`src/rtl/adc_pkg.sv`:
```
// Shared types for the ADC averaging and hysteresis filter.
// Holds the comparator FSM state encoding and the default sample width.
package adc_pkg;

    localparam int ADC_DATA_W = 12;

    typedef enum logic [1:0] {
        WARMUP,
        LOW,
        HIGH
    } adc_state_t;

endpackage

```
`src/rtl/adc_window_avg.sv`:
```
// 4-sample sliding window with a running sum.
// avg_next is the average the window will hold once the current sample lands.
module adc_window_avg
    import adc_pkg::*;
#(
    parameter int DATA_W = ADC_DATA_W
) (
    input  logic              clk,
    input  logic              reset,
    input  logic              sample_valid,
    input  logic [DATA_W-1:0] sample_data,
    output logic [DATA_W-1:0] avg_next
);

    localparam int SW = DATA_W + 2;

    logic [DATA_W-1:0] win [4];
    logic [SW-1:0]     sum;
    logic [SW-1:0]     sum_next;

    // Never underflows: the oldest entry is always part of sum.
    assign sum_next = sum + SW'(sample_data) - SW'(win[3]);
    assign avg_next = DATA_W'(sum_next >> 2);

    always_ff @(posedge clk) begin
        if (reset) begin
            for (int i = 0; i < 4; i++) begin
                win[i] <= '0;
            end
            sum <= '0;
        end else if (sample_valid) begin
            win[0] <= sample_data;
            win[1] <= win[0];
            win[2] <= win[1];
            win[3] <= win[2];
            sum    <= sum_next;
        end
    end

endmodule

```
`src/rtl/adc_hyst_filter.sv`:
```
// Moving-average ADC filter with debounced hysteresis comparison.
// Averages are only published once the window has filled after reset.
module adc_hyst_filter
    import adc_pkg::*;
#(
    parameter int DATA_W  = ADC_DATA_W,
    parameter int CONFIRM = 3
) (
    input  logic              clk,
    input  logic              reset,
    input  logic              sample_valid,
    input  logic [DATA_W-1:0] sample_data,
    input  logic [DATA_W-1:0] thresh_hi,
    input  logic [DATA_W-1:0] thresh_lo,
    output logic              avg_valid,
    output logic [DATA_W-1:0] avg_data,
    output logic              comparison_result,
    output logic              crossing_pulse,
    output logic [7:0]        sample_count
);

    localparam logic [3:0] CONF = 4'(CONFIRM);

    adc_state_t        state_q;
    adc_state_t        state_d;
    logic [3:0]        cnt_q;
    logic [3:0]        cnt_d;
    logic              cross_d;
    logic              qualify;
    logic              load;
    logic [DATA_W-1:0] avg_next;

    adc_window_avg #(
        .DATA_W(DATA_W)
    ) u_win (
        .clk         (clk),
        .reset       (reset),
        .sample_valid(sample_valid),
        .sample_data (sample_data),
        .avg_next    (avg_next)
    );

    // sample_count only reaches 3 inside WARMUP on the 4th sample.
    assign load = sample_valid &&
                  (state_q != WARMUP || sample_count == 8'd3);

    assign comparison_result = (state_q == HIGH);

    always_comb begin
        state_d = state_q;
        cnt_d   = cnt_q;
        cross_d = 1'b0;
        qualify = 1'b0;
        unique case (state_q)
            WARMUP: begin
                if (load) begin
                    state_d = LOW;
                end
            end
            LOW: begin
                qualify = avg_data > thresh_hi;
            end
            HIGH: begin
                qualify = avg_data < thresh_lo;
            end
            default: begin
                state_d = WARMUP;
            end
        endcase
        if (avg_valid && state_q != WARMUP) begin
            if (!qualify) begin
                cnt_d = '0;
            end else if (cnt_q + 4'd1 == CONF) begin
                cnt_d   = '0;
                cross_d = 1'b1;
                state_d = (state_q == LOW) ? HIGH : LOW;
            end else begin
                cnt_d = cnt_q + 4'd1;
            end
        end
    end

    always_ff @(posedge clk) begin
        if (reset) begin
            state_q        <= WARMUP;
            cnt_q          <= '0;
            crossing_pulse <= 1'b0;
            avg_valid      <= 1'b0;
            avg_data       <= '0;
            sample_count   <= '0;
        end else begin
            state_q        <= state_d;
            cnt_q          <= cnt_d;
            crossing_pulse <= cross_d;
            avg_valid      <= load;
            if (load) begin
                avg_data <= avg_next;
            end
            if (sample_valid) begin
                sample_count <= sample_count + 8'd1;
            end
        end
    end

endmodule

```
`config.mk`:
```
export PLATFORM = ihp-sg13g2
export DESIGN_NAME = adc_hyst_filter
export DESIGN_NICKNAME = d
export VERILOG_FILES = /design/src/rtl/adc_pkg.sv /design/src/rtl/adc_window_avg.sv /design/src/rtl/adc_hyst_filter.sv
export SDC_FILE = /design/constraint.sdc
export NUM_CORES = 1
export LEC_CHECK = 0
export BUFFER_PORTS_ARGS = -buffer_cell sg13g2_buf_2
export CORE_MARGIN = 17
export CORE_UTILIZATION = 45
export CTS_CLUSTER_SIZE = 4
export DETAILED_ROUTE_END_ITERATION = 12
export PLACE_DENSITY = 0.66
export SYNTH_ARGS = -nofsm -noshare
export SYNTH_HDL_FRONTEND = slang
export SYNTH_SLANG_ARGS = --single-unit
```
`constraint.sdc`:
```
create_clock -name clk -period 2.3 [get_ports clk]
set_input_delay 0.345 -clock clk [delete_from_list [all_inputs] [get_ports clk]]
set_output_delay 0.345 -clock clk [all_outputs]
set_load 0.01 [all_outputs]
```
==> metrics, run 1 <==
final setup margin=-0.05848 ns; Cell variety after synth=30; Hold Path End=u_win.win[0][11]$_SDFFCE_PN0P_; chip width=184.5 um; starting density of the core=46.16%; die height=184.5 um; fin crit share=102.5%; Slew headroom=87.80%; Seq/Total Area, Yosys=43.26%; # nets final=980; Final Critical Period=2.358 ns; GP Congestion=0.4587; routed wire length=18.82 mm; placed insts=913; most frequent cells in the layout=nand2_1 (138), a21oi_1 (90), tiehi (90), dfrbpq_1 (89), buf_1 (79); Synth-to-Final Area Change=22.82%; drt first pass iters=5; status=complete, but fails checks; antenna-violating nets left=0; vias per cell=5.544; Comb pwr share=19.3%; skew final=0.003434 ns; max-cap violation count=0; Synth warnings=1; port bufs=61; worst path arrival time=2.53 ns; Antenna Cells=0; share of layout cells above drive strength 1=9.947%; initial antenna violation count=0; element type at the critical path end=flip-flop; pin count of the biggest net entering global routing=17; setup tns final=-0.1184 ns; unrepaired setup endpoints after global routing=yes; hold buffer count at cts=0; grt ovf=0; Avg Inst Size Synth=14.04 um2; GRT Util Overall=7.530%; Worst IR Drop VDD=11.54 mV; wl on Metal2=10.36 mm; # fillers=1274; max-fanout violation count=1; pre-CTS setup slack=-0.1670 ns; most common cell after layout, fill and taps aside=nand2_1; switch share=22.25%; final instance area=12520 um2; Hold Path Origin=sample_data[11]; clock transition at the registers of the reported paths=0.03 ns; startpoint types=flip-flop; die area=34040 um2; drt initial violations=310; final hold vios=0; slowest stage delay, CP=0.23 ns; R2R depth=16; Fmax=424.0 MHz; Detail Route Metal4 WL=595 um; hold depth=3; Clk Latency, worst-skew pair=0.30 ns; CTS root buf=buf_8; internal power=3706 uW; H-Tree Depth=4; vias in the first global route=5116; Pins Over Slew Limit=0; failing checks=fanout limit, setup timing; total CTS buffers=17; actual slew at the worst max-slew pin=0.3059 ns; DRC violations left=0; clock network power share=32.1%; r2r startpoint=u_win.win[3][0]$_SDFFCE_PN0P_; area post-placement=11640 um2; CP cell instances=nor2b_2, buf_2, nor2_2, a221oi_1, a221oi_1, buf_2, or4_1, nand4_1, nand3_1, a221oi_1, buf_2, or3_1, nand4_1, buf_1, o21ai_1, nand3_1; CP max stage cell=or4_1; DP Wirelength=15.06 mm; Power Dens Cells=380.8 nW/um2; largest fanout on the critical path=5; NetSw=1061 uW; Max clock buf depth=2; TritonCTS clock tree=built; drt wl/cell=19.91 um; Metal3 wire len=7.866 mm; CP required=2.47 ns; WS Path Type=flip-flop to flip-flop; post-synthesis cell area=10190 um2; Final Setup Violations=4; sequential power share=48.6%; # IOs=62; n_taps=0; Hold Crit Class=input pin to flip-flop; first-pass GRT wire length=30.39 mm; Layout Cells excl Fill=945; FP Rows=39; Power, Total=4767 uW; post-synthesis register bit count=90; critical register-to-register path endpoint=u_win.sum[11]$_SDFFE_PP0P_; Lkg Pwr=0.6500 uW; R2R setup slack=-0.06 ns; cell count after synthesis=726; Clock Sinks=90; Via Count=5239; core box area=22080 um2
## critical path: cells and delay by family (launching register included)
family	cells	cell delay, ns
AND/OR/NAND/NOR	8	0.92
AO/OA/AOI/OAI	4	0.65
buffers and inverters	4	0.48
flip-flops	1	0.19
## cell families after synthesis
kind of cell / Yosys count / synth area share [%]
AND/OR/NAND/NOR: 342 / 27.77
AO/OA/AOI/OAI: 164 / 15.74
flip-flops: 90 / 43.26
buffers and inverters: 71 / 4.754
XOR/XNOR: 54 / 7.691
multiplexers: 4 / 0.7121
other: 1 / 0.07121
## final cells by class
type	count	area (um2)	area share (%)
Tie cell	90	653.2	5.218
Multi-Input combinational cell	564	5305	42.38
Sequential cell	90	4411	35.24
Timing Repair Buffer	149	1208	9.654
Clock buffer	17	749.3	5.986
Clock inverter	6	32.66	0.2609
Inverter	29	157.9	1.261
## power groups by stage
stage	Sequential [uW]	Combinational (uW)	Clock [uW]
2_1_floorplan	2310	670	0
4_1_cts	2320	900	1560
5_1_grt	2330	1030	1620
6_report	2320	919	1530
3_5_place_dp	2340	881	0
3_3_place_gp	2330	850	0
## synth_stat cells
library cell    n  area [um2]
nor4_1          3       32.66
and2_1          9       81.65
a21oi_2         1       14.52
nand3_1        19       172.4
buf_4           2       29.03
nand4_1        15       163.3
dfrbpq_1       90        4409
xnor2_1        37       537.1
buf_2           4       36.29
a221oi_1       11       159.7
nor2_1         69       500.8
tiehi           1       7.258
a22oi_1         8       86.79
buf_1          36       261.3
o21ai_1        42       381.0
a21oi_1        92       834.6
nor2b_1        23       208.7
nand2b_1       37       335.7
mux2_1          4       72.58
or2_1           4       36.29
nor3_1          8       72.58
a21o_1         10       127.0
and3_1          4       50.80
or4_1           5       72.58
nand2_1       138        1002
inv_1          29       157.9
xor2_1         17       246.8
or3_1           4       50.80
nand3b_1        2       25.40
nor2b_2         2       25.40
## per-stage QoR
step	util, %	hold slack, ns
2_1_floorplan	-	0.2733
3_3_place_gp	52.74	0.2839
3_5_place_dp	52.74	0.2898
4_1_cts	56.39	0.2448
5_1_grt	56.70	0.2466
6_report	56.70	0.2577
## registers in the layout, indices dropped and copies added, names as in the netlist
name and count:
u_win.sum 14, avg_data 12, avg_valid 1, state_q 2, sample_count 8, crossing_pulse 1
u_win.win 48, cnt_q 4
## metal layers
layer	global-route usage (%)	part of all wire, %	vias up
Metal2	19.55	55	2266
Metal4	0.02634	3.2	0
Metal1	-	-	2842
Metal3	11.44	42	131
Metal5	0	0	-
## worst max-delay path by stage
stage / cells after the start / endpoint / from / slack, ns
3_3_place_gp: 14 / avg_data[9]$_SDFFE_PP0P_ / sample_data[1] / -0.08
6_report: 16 / u_win.sum[11]$_SDFFE_PP0P_ / u_win.win[3][0]$_SDFFCE_PN0P_ / -0.06
4_1_cts: 14 / u_win.sum[11]$_SDFFE_PP0P_ / u_win.win[3][0]$_SDFFCE_PN0P_ / 0.006
5_1_grt: 16 / u_win.sum[11]$_SDFFE_PP0P_ / u_win.win[3][0]$_SDFFCE_PN0P_ / -0.29
3_5_place_dp: 15 / u_win.sum[11]$_SDFFE_PP0P_ / sample_data[1] / -0.17
2_1_floorplan: 15 / u_win.sum[11]$_SDFFE_PP0P_ / sample_data[2] / 0.05
## what timing repair did
item | CTS | global route
setup endpoints to repair | 2 | 6
pin swaps | 2 | 19
resized for setup | 1 | 8
setup buffers | 3 | 7
Power figures use the tool's default switching activity.
==> inputs of run 2 (changes only) <==
- PLACE_DENSITY: 0.66 -> 0.63
- clock period: 2.3 -> 3 ns (I/O delays scaled with it)
==> metrics, run 2 (same netlist as run 1, synthesis figures left out) <==
Final Critical Period=2.408 ns; Metal3 wire len=8.066 mm (+2.5%); Hold Path End=u_win.win[1][5]$_SDFFCE_PN0P_; # IOs=62 (unchanged); TritonCTS clock tree=built; Clock Sinks=90 (unchanged); total CTS buffers=17 (unchanged); most common cell after layout, fill and taps aside=nand2_1; Via Count=5050 (-3.6%); drt wl/cell=20.28 um (+1.8%); vias in the first global route=5108 (-0.16%); clock transition at the registers of the reported paths=0.03 ns (about the same); CP bufs+invs=3 (-1); DP Wirelength=14.60 mm (-3.1%); startpoint types=input pin; unrepaired setup endpoints after global routing=no; pre-CTS setup slack=0.2942 ns (+0.4612 ns); final hold vios=0 (unchanged); GRT Util Overall=7.455% (-0.075 points); worst hold margin=0.2919 ns (+0.03414 ns); Fmax=415.3 MHz; port bufs=61 (unchanged); actual slew at the worst max-slew pin=0.2977 ns (-0.008145 ns); CTS root buf=buf_8; Largest register FFs=48 (unchanged); top flop regs=u_win.win x48, u_win.sum x14, avg_data x12; WS Path Type=input pin to flip-flop; skew final=0.01030 ns (+0.006870 ns); chip width=184.5 um (unchanged); Pins Over Slew Limit=0 (unchanged); max-fanout violation count=1 (unchanged); n_taps=0 (unchanged); H-Tree Depth=4 (unchanged); largest fanout on the critical path=8 (+3); GP Congestion=0.4564 (-0.50%); worst path arrival time=2.58 ns (+0.05 ns); R2R setup slack=0.59 ns (+0.65 ns); Slew headroom=88.13% (+0.32 points); Hold Crit Class=flip-flop to flip-flop; fin crit share=80.27%; antenna-violating nets left=0 (unchanged); max-cap violation count=0 (unchanged); Final Setup Violations=0 (-4); routed wire length=18.19 mm (-3.3%); element type at the critical path end=flip-flop; setup repair bufs after CTS=0 (-3); Most flops, register=u_win.win; CP required=3.18 ns (+0.71 ns); die height=184.5 um (unchanged); delay-heaviest family, CP=simple AND/OR/NAND/NOR gates; Max clock buf depth=2 (unchanged); R2R depth=14 (-2); # nets final=932 (-4.9%); slowest stage delay, CP=0.28 ns (+0.05 ns); CP max stage cell=a221oi_1; initial antenna violation count=0 (unchanged); final setup margin=0.5919 ns (+0.6504 ns); status=complete, but fails checks; DRC violations left=0 (unchanged); FP Rows=39 (unchanged); die area=34040 um2 (unchanged); Power Dens Cells=295.8 nW/um2 (-22%); failing checks=fanout limit; r2r startpoint=u_win.win[3][2]$_SDFFCE_PN0P_; Antenna Cells=0 (unchanged); Worst path most repeated cell=a221oi_1; drt initial violations=287 (-7.4%); core box area=22080 um2 (unchanged); Crit. path cell count=15 (-1); Worst IR Drop VDD=8.721 mV (-24%); post_cts resized=0 (-1); top layer in use=Metal4; Power, Total=3590 uW (-25%); CP cell instances=buf_2, nand2b_1, o21ai_1, a221oi_1, a221oi_1, or4_1, nand4_1, nand3_1, a221oi_1, buf_1, buf_1, o21ai_1, nand4_1, or4_1, nand3_1; setup tns final=0 ns (+0.1184 ns); starting density of the core=46.16% (unchanged); grt ovf=0 (unchanged); hold buffer count at cts=0 (unchanged); vias per cell=5.630 (+1.6%); drt first pass iters=4 (-1); Lkg Pwr=0.6750 uW (+3.8%); Hold Path Origin=u_win.win[0][5]$_SDFFCE_PN0P_; Detail Route Metal4 WL=347 um (-42%); Synth-to-Final Area Change=19.08%; most frequent cells in the layout=nand2_1 (138), a21oi_1 (92), dfrbpq_1 (90), tiehi (90), nor2_1 (69); wl on Metal2=9.775 mm (-5.6%); Clk Latency, worst-skew pair=0.30 ns (about the same); share of layout cells above drive strength 1=9.030% (-0.92 points); hold depth=2 (-1); pin count of the biggest net entering global routing=17 (unchanged); first-pass GRT wire length=29.98 mm (-1.4%); critical register-to-register path endpoint=u_win.sum[11]$_SDFFE_PP0P_
[run 2: worst max-delay path by stage]
| stage | start | end | slack [ns] |
|---|---|---|---|
| 2_1_floorplan | sample_data[2] | u_win.sum[11]$_SDFFE_PP0P_ | 0.64 |
| 3_3_place_gp | sample_data[2] | avg_data[9]$_SDFFE_PP0P_ | 0.42 |
| 3_5_place_dp | sample_data[2] | u_win.sum[11]$_SDFFE_PP0P_ | 0.29 |
| 4_1_cts | u_win.win[3][2]$_SDFFCE_PN0P_ | u_win.sum[11]$_SDFFE_PP0P_ | 0.59 |
| 5_1_grt | u_win.win[3][0]$_SDFFCE_PN0P_ | avg_data[9]$_SDFFE_PP0P_ | 0.35 |
| 6_report | sample_data[0] | u_win.sum[11]$_SDFFE_PP0P_ | 0.59 |
[run 2: final cells by class]
cell class	count	area [um2]
multi-input combinational	564	5291
clock buffer	17	749.3
fill	1259	9941
clock inverter	6	32.66
tie	90	653.2
inverter	29	157.9
timing repair buffer	101	843.7
sequential	90	4409
[run 2: metal layers]
layer	up-vias	track usage, %
Metal1	2744	-
Metal4	0	0.1712
Metal5	-	0
Metal3	73	11.80
Metal2	2233	18.60
[run 2: power by group]
| group | internal, uW | switching, uW | total (uW) |
|---|---|---|---|
| clock | 804 | 370 | 1170 |
| sequential | 1730 | 51.1 | 1780 |
| combinational | 270 | 370 | 639 |
[run 2: worst register-to-register path, delay by kind of cell (launching register included)]
family | cells | stage delay [ns]
DFF | 1 | 0.25
AOI/OAI and AO/OA | 3 | 0.44
xor gates and xnor gates | 1 | 0.13
buffers and inverters | 2 | 0.29
and+or+nand+nor | 8 | 1.20
[run 2: stage by stage]
| step | util (%) | std cells | area [um2] |
|---|---|---|---|
| finish | 54.97 | 897 | 12140 |
| global route | 54.97 | 897 | 12140 |
| CTS | 54.97 | 897 | 12140 |
| detailed placement | 51.43 | 874 | 11350 |
| global placement | 51.43 | 874 | 11350 |
| floorplan | - | 815 | 10840 |
==> inputs of run 3 (changes only) <==
- ABC_AREA: default -> 1
- PLACE_DENSITY: 0.63 -> 0.67
- clock period: 3 -> 2.2 ns (I/O delays scaled with it)
==> metrics, run 3 <==
status=complete, but fails checks; failing checks=fanout limit; unrepaired setup endpoints after global routing=no; final setup margin=0.2870 ns (-0.3049 ns); Final Critical Period=1.913 ns; routed wire length=15.45 mm (-15%); largest family of logic cells by synthesized area=simple AND/OR/NAND/NOR gates; chip width=173.3 um (-6.1%); top-count cell post-synth=nand2_1; actual slew at the worst max-slew pin=0.3140 ns (+0.01632 ns); Max clock buf depth=2 (unchanged); post_cts resized=0 (unchanged); Fmax=522.7 MHz; mux contribution to synthesized area=0% (-0.71 points); Clk Latency, worst-skew pair=0.30 ns (about the same); fin util=56.94% (+2.0 points); # IOs=62 (unchanged); port bufs=61 (unchanged); clock transition at the registers of the reported paths=0.03 ns (about the same); Largest register FFs=48 (unchanged); CP max stage cell=dfrbpq_1; drt wl/cell=19.56 um (-3.6%); Antenna Cells=0 (unchanged); initial antenna violation count=0 (unchanged); Yosys top cell by area=dfrbpq_1; Lkg Pwr=0.5643 uW (-16%); GP Congestion=0.5393 (+18%); GRT Util Overall=7.296% (-0.16 points); first-pass GRT wire length=25.53 mm (-15%); Power, Total=4608 uW (+28%); total CTS buffers=17 (unchanged); post-synthesis cell area=8731 um2 (-14%); die height=173.3 um (-6.1%); Synth warnings=1 (unchanged); complex-gate fraction of the synthesized area=14.73% (-1.0 points); Slew headroom=87.48% (-0.65 points); post-synthesis register bit count=90 (unchanged); simple-gate portion of the synthesized area=22.13% (-5.6 points); core box area=18880 um2 (-14%); Cell variety after synth=24 (-20%); Seq/Total Area, Yosys=50.50% (+7.2 points); element type at the critical path end=flip-flop; CP required=2.38 ns (-0.80 ns); # nets final=825 (-11%); pin count of the biggest net entering global routing=17 (unchanged); Worst path most repeated cell=nand2_2; hold buffer count at cts=0 (unchanged); DP Wirelength=12.26 mm (-16%); setup tns final=0 ns (unchanged); skew final=0.004232 ns (-0.006072 ns); Avg Inst Size Synth=14.27 um2 (+1.6%); Final Setup Violations=0 (unchanged); largest cells by area after synthesis=dfrbpq_1 (51%), nand2_1 (11%), o21ai_1 (9.1%), inv_1 (5.2%), xnor2_1 (4.5%); starting density of the core=46.25% (+0.089 points); Clock Sinks=90 (unchanged); FP Rows=36 (-7.7%); antenna-violating nets left=0 (unchanged); Via Count=4156 (-18%); Primary FF master, synth=dfrbpq_1; top flop regs=u_win.win x48, u_win.sum x14, avg_data x12; max-cap violation count=0 (unchanged); vias in the first global route=4207 (-18%); DRC violations left=0 (unchanged); CTS root buf=buf_8; setup repair bufs after CTS=0 (unchanged); Pins Over Slew Limit=0 (unchanged); CP cell instances=xnor2_1, nand2_1, o21ai_1, xor2_1, o21ai_1, nand2_2, nand3_1, nand3_1, nand2_2, nand2_2, nand2_2, nand2_2, nand3_1, nand3_1, nand2_2, nand3_1, nand2_1, a21oi_2; vias per cell=5.261 (-6.6%); drt initial violations=146 (-49%); worst path arrival time=2.09 ns (-0.49 ns); startpoint types=flip-flop; Power Dens Cells=428.7 nW/um2 (+45%); n_taps=0 (unchanged); largest fanout on the critical path=4 (-4); final hold vios=0 (unchanged); TritonCTS clock tree=built; Synth top cells by count=nand2_1 (128), dfrbpq_1 (90), o21ai_1 (88), inv_1 (84), nor2_1 (45); Most flops, register=u_win.win; drt first pass iters=4 (unchanged); H-Tree Depth=4 (unchanged); share of layout cells above drive strength 1=11.27% (+2.2 points); Worst IR Drop VDD=7.449 mV (-15%); most frequent cells in the layout=nand2_1 (128), inv_1 (90), dfrbpq_1 (90), tiehi (90), o21ai_1 (88); xor and xnor area share after synthesis=5.653% (-2.0 points); cell count after synthesis=612 (-16%); max-fanout violation count=1 (unchanged); pre-CTS setup slack=0.1065 ns (-0.1877 ns); fin crit share=86.96%; Synth-to-Final Area Change=23.11%; slowest stage delay, CP=0.22 ns (-0.06 ns); WS Path Type=flip-flop to flip-flop; Hold Crit Class=input pin to flip-flop; die area=30030 um2 (-12%); most common cell after layout, fill and taps aside=nand2_1; grt ovf=0 (unchanged); share of the synthesized area in the top cell type=50.50% (+7.2 points)
[run 3: cell count changes after synthesis, moves of 11 or more]
cell | before | now
nor2_1 | 69 | 45
nand4_1 | 15 | 1
a221oi_1 | 11 | 0
buf_1 | 36 | 19
nand2b_1 | 37 | 6
inv_1 | 29 | 84
a21oi_1 | 92 | 41
o21ai_1 | 42 | 88
[run 3: through the flow]
stage | area (um2) | hold WS [ns] | cells
floorplan | 9377 | 0.2679 | 701
global route | 10750 | 0.1847 | 790
global placement | 9967 | 0.2772 | 767
finish | 10750 | 0.2014 | 790
CTS | 10750 | 0.1822 | 790
detailed placement | 9967 | 0.2791 | 767
[run 3: kinds of logic after synthesis]
group           count (synthesis)
compound gates                139
xor+xnor                       34
buf+inv                       104
flops                          90
other cells                     1
simple gates                  244
[run 3: layout make-up]
cell class	count	area [um2]
clock buffer	17	749.3
timing repair buffer	85	727.6
clock inverter	6	32.66
tie	90	653.2
fill	1039	8129
sequential	90	4409
inverter	85	464.5
multi-input combinational	417	3712
[run 3: worst paths after layout]
check                           startpoint                       endpoint  slack (ns)  cells past startpoint
min                                  reset   sample_count[0]$_SDFFE_PP0P_        0.20                      2
max reg2reg  u_win.win[3][1]$_SDFFCE_PN0P_      avg_data[11]$_SDFFE_PP0P_        0.29                     18
max          u_win.win[3][1]$_SDFFCE_PN0P_      avg_data[11]$_SDFFE_PP0P_        0.29                     18
min reg2reg  u_win.win[2][8]$_SDFFCE_PN0P_  u_win.win[3][8]$_SDFFCE_PN0P_        0.28                      2
[run 3: routing by layer]
metal | vias to the layer above | track usage [%] | routed length [um]
Metal2 | 1785 | 18.68 | 8274
Metal3 | 77 | 11.38 | 6797
Metal5 | - | 0 | 0
Metal4 | 0 | 0 | 377
Metal1 | 2294 | - | -
[run 3: power by group]
group          internal [uW]  switching, uW
clock network           1100            496
registers               2350           52.5
logic                    229            380
total                   3680            929
[run 3: critical path, delay by kind of cell (launching register included)]
| family | cells | cell delay (ns) |
|---|---|---|
| xor gates and xnor gates | 2 | 0.24 |
| and+or+nand+nor | 13 | 1.02 |
| DFF | 1 | 0.22 |
| AOI/OAI and AO/OA | 3 | 0.32 |
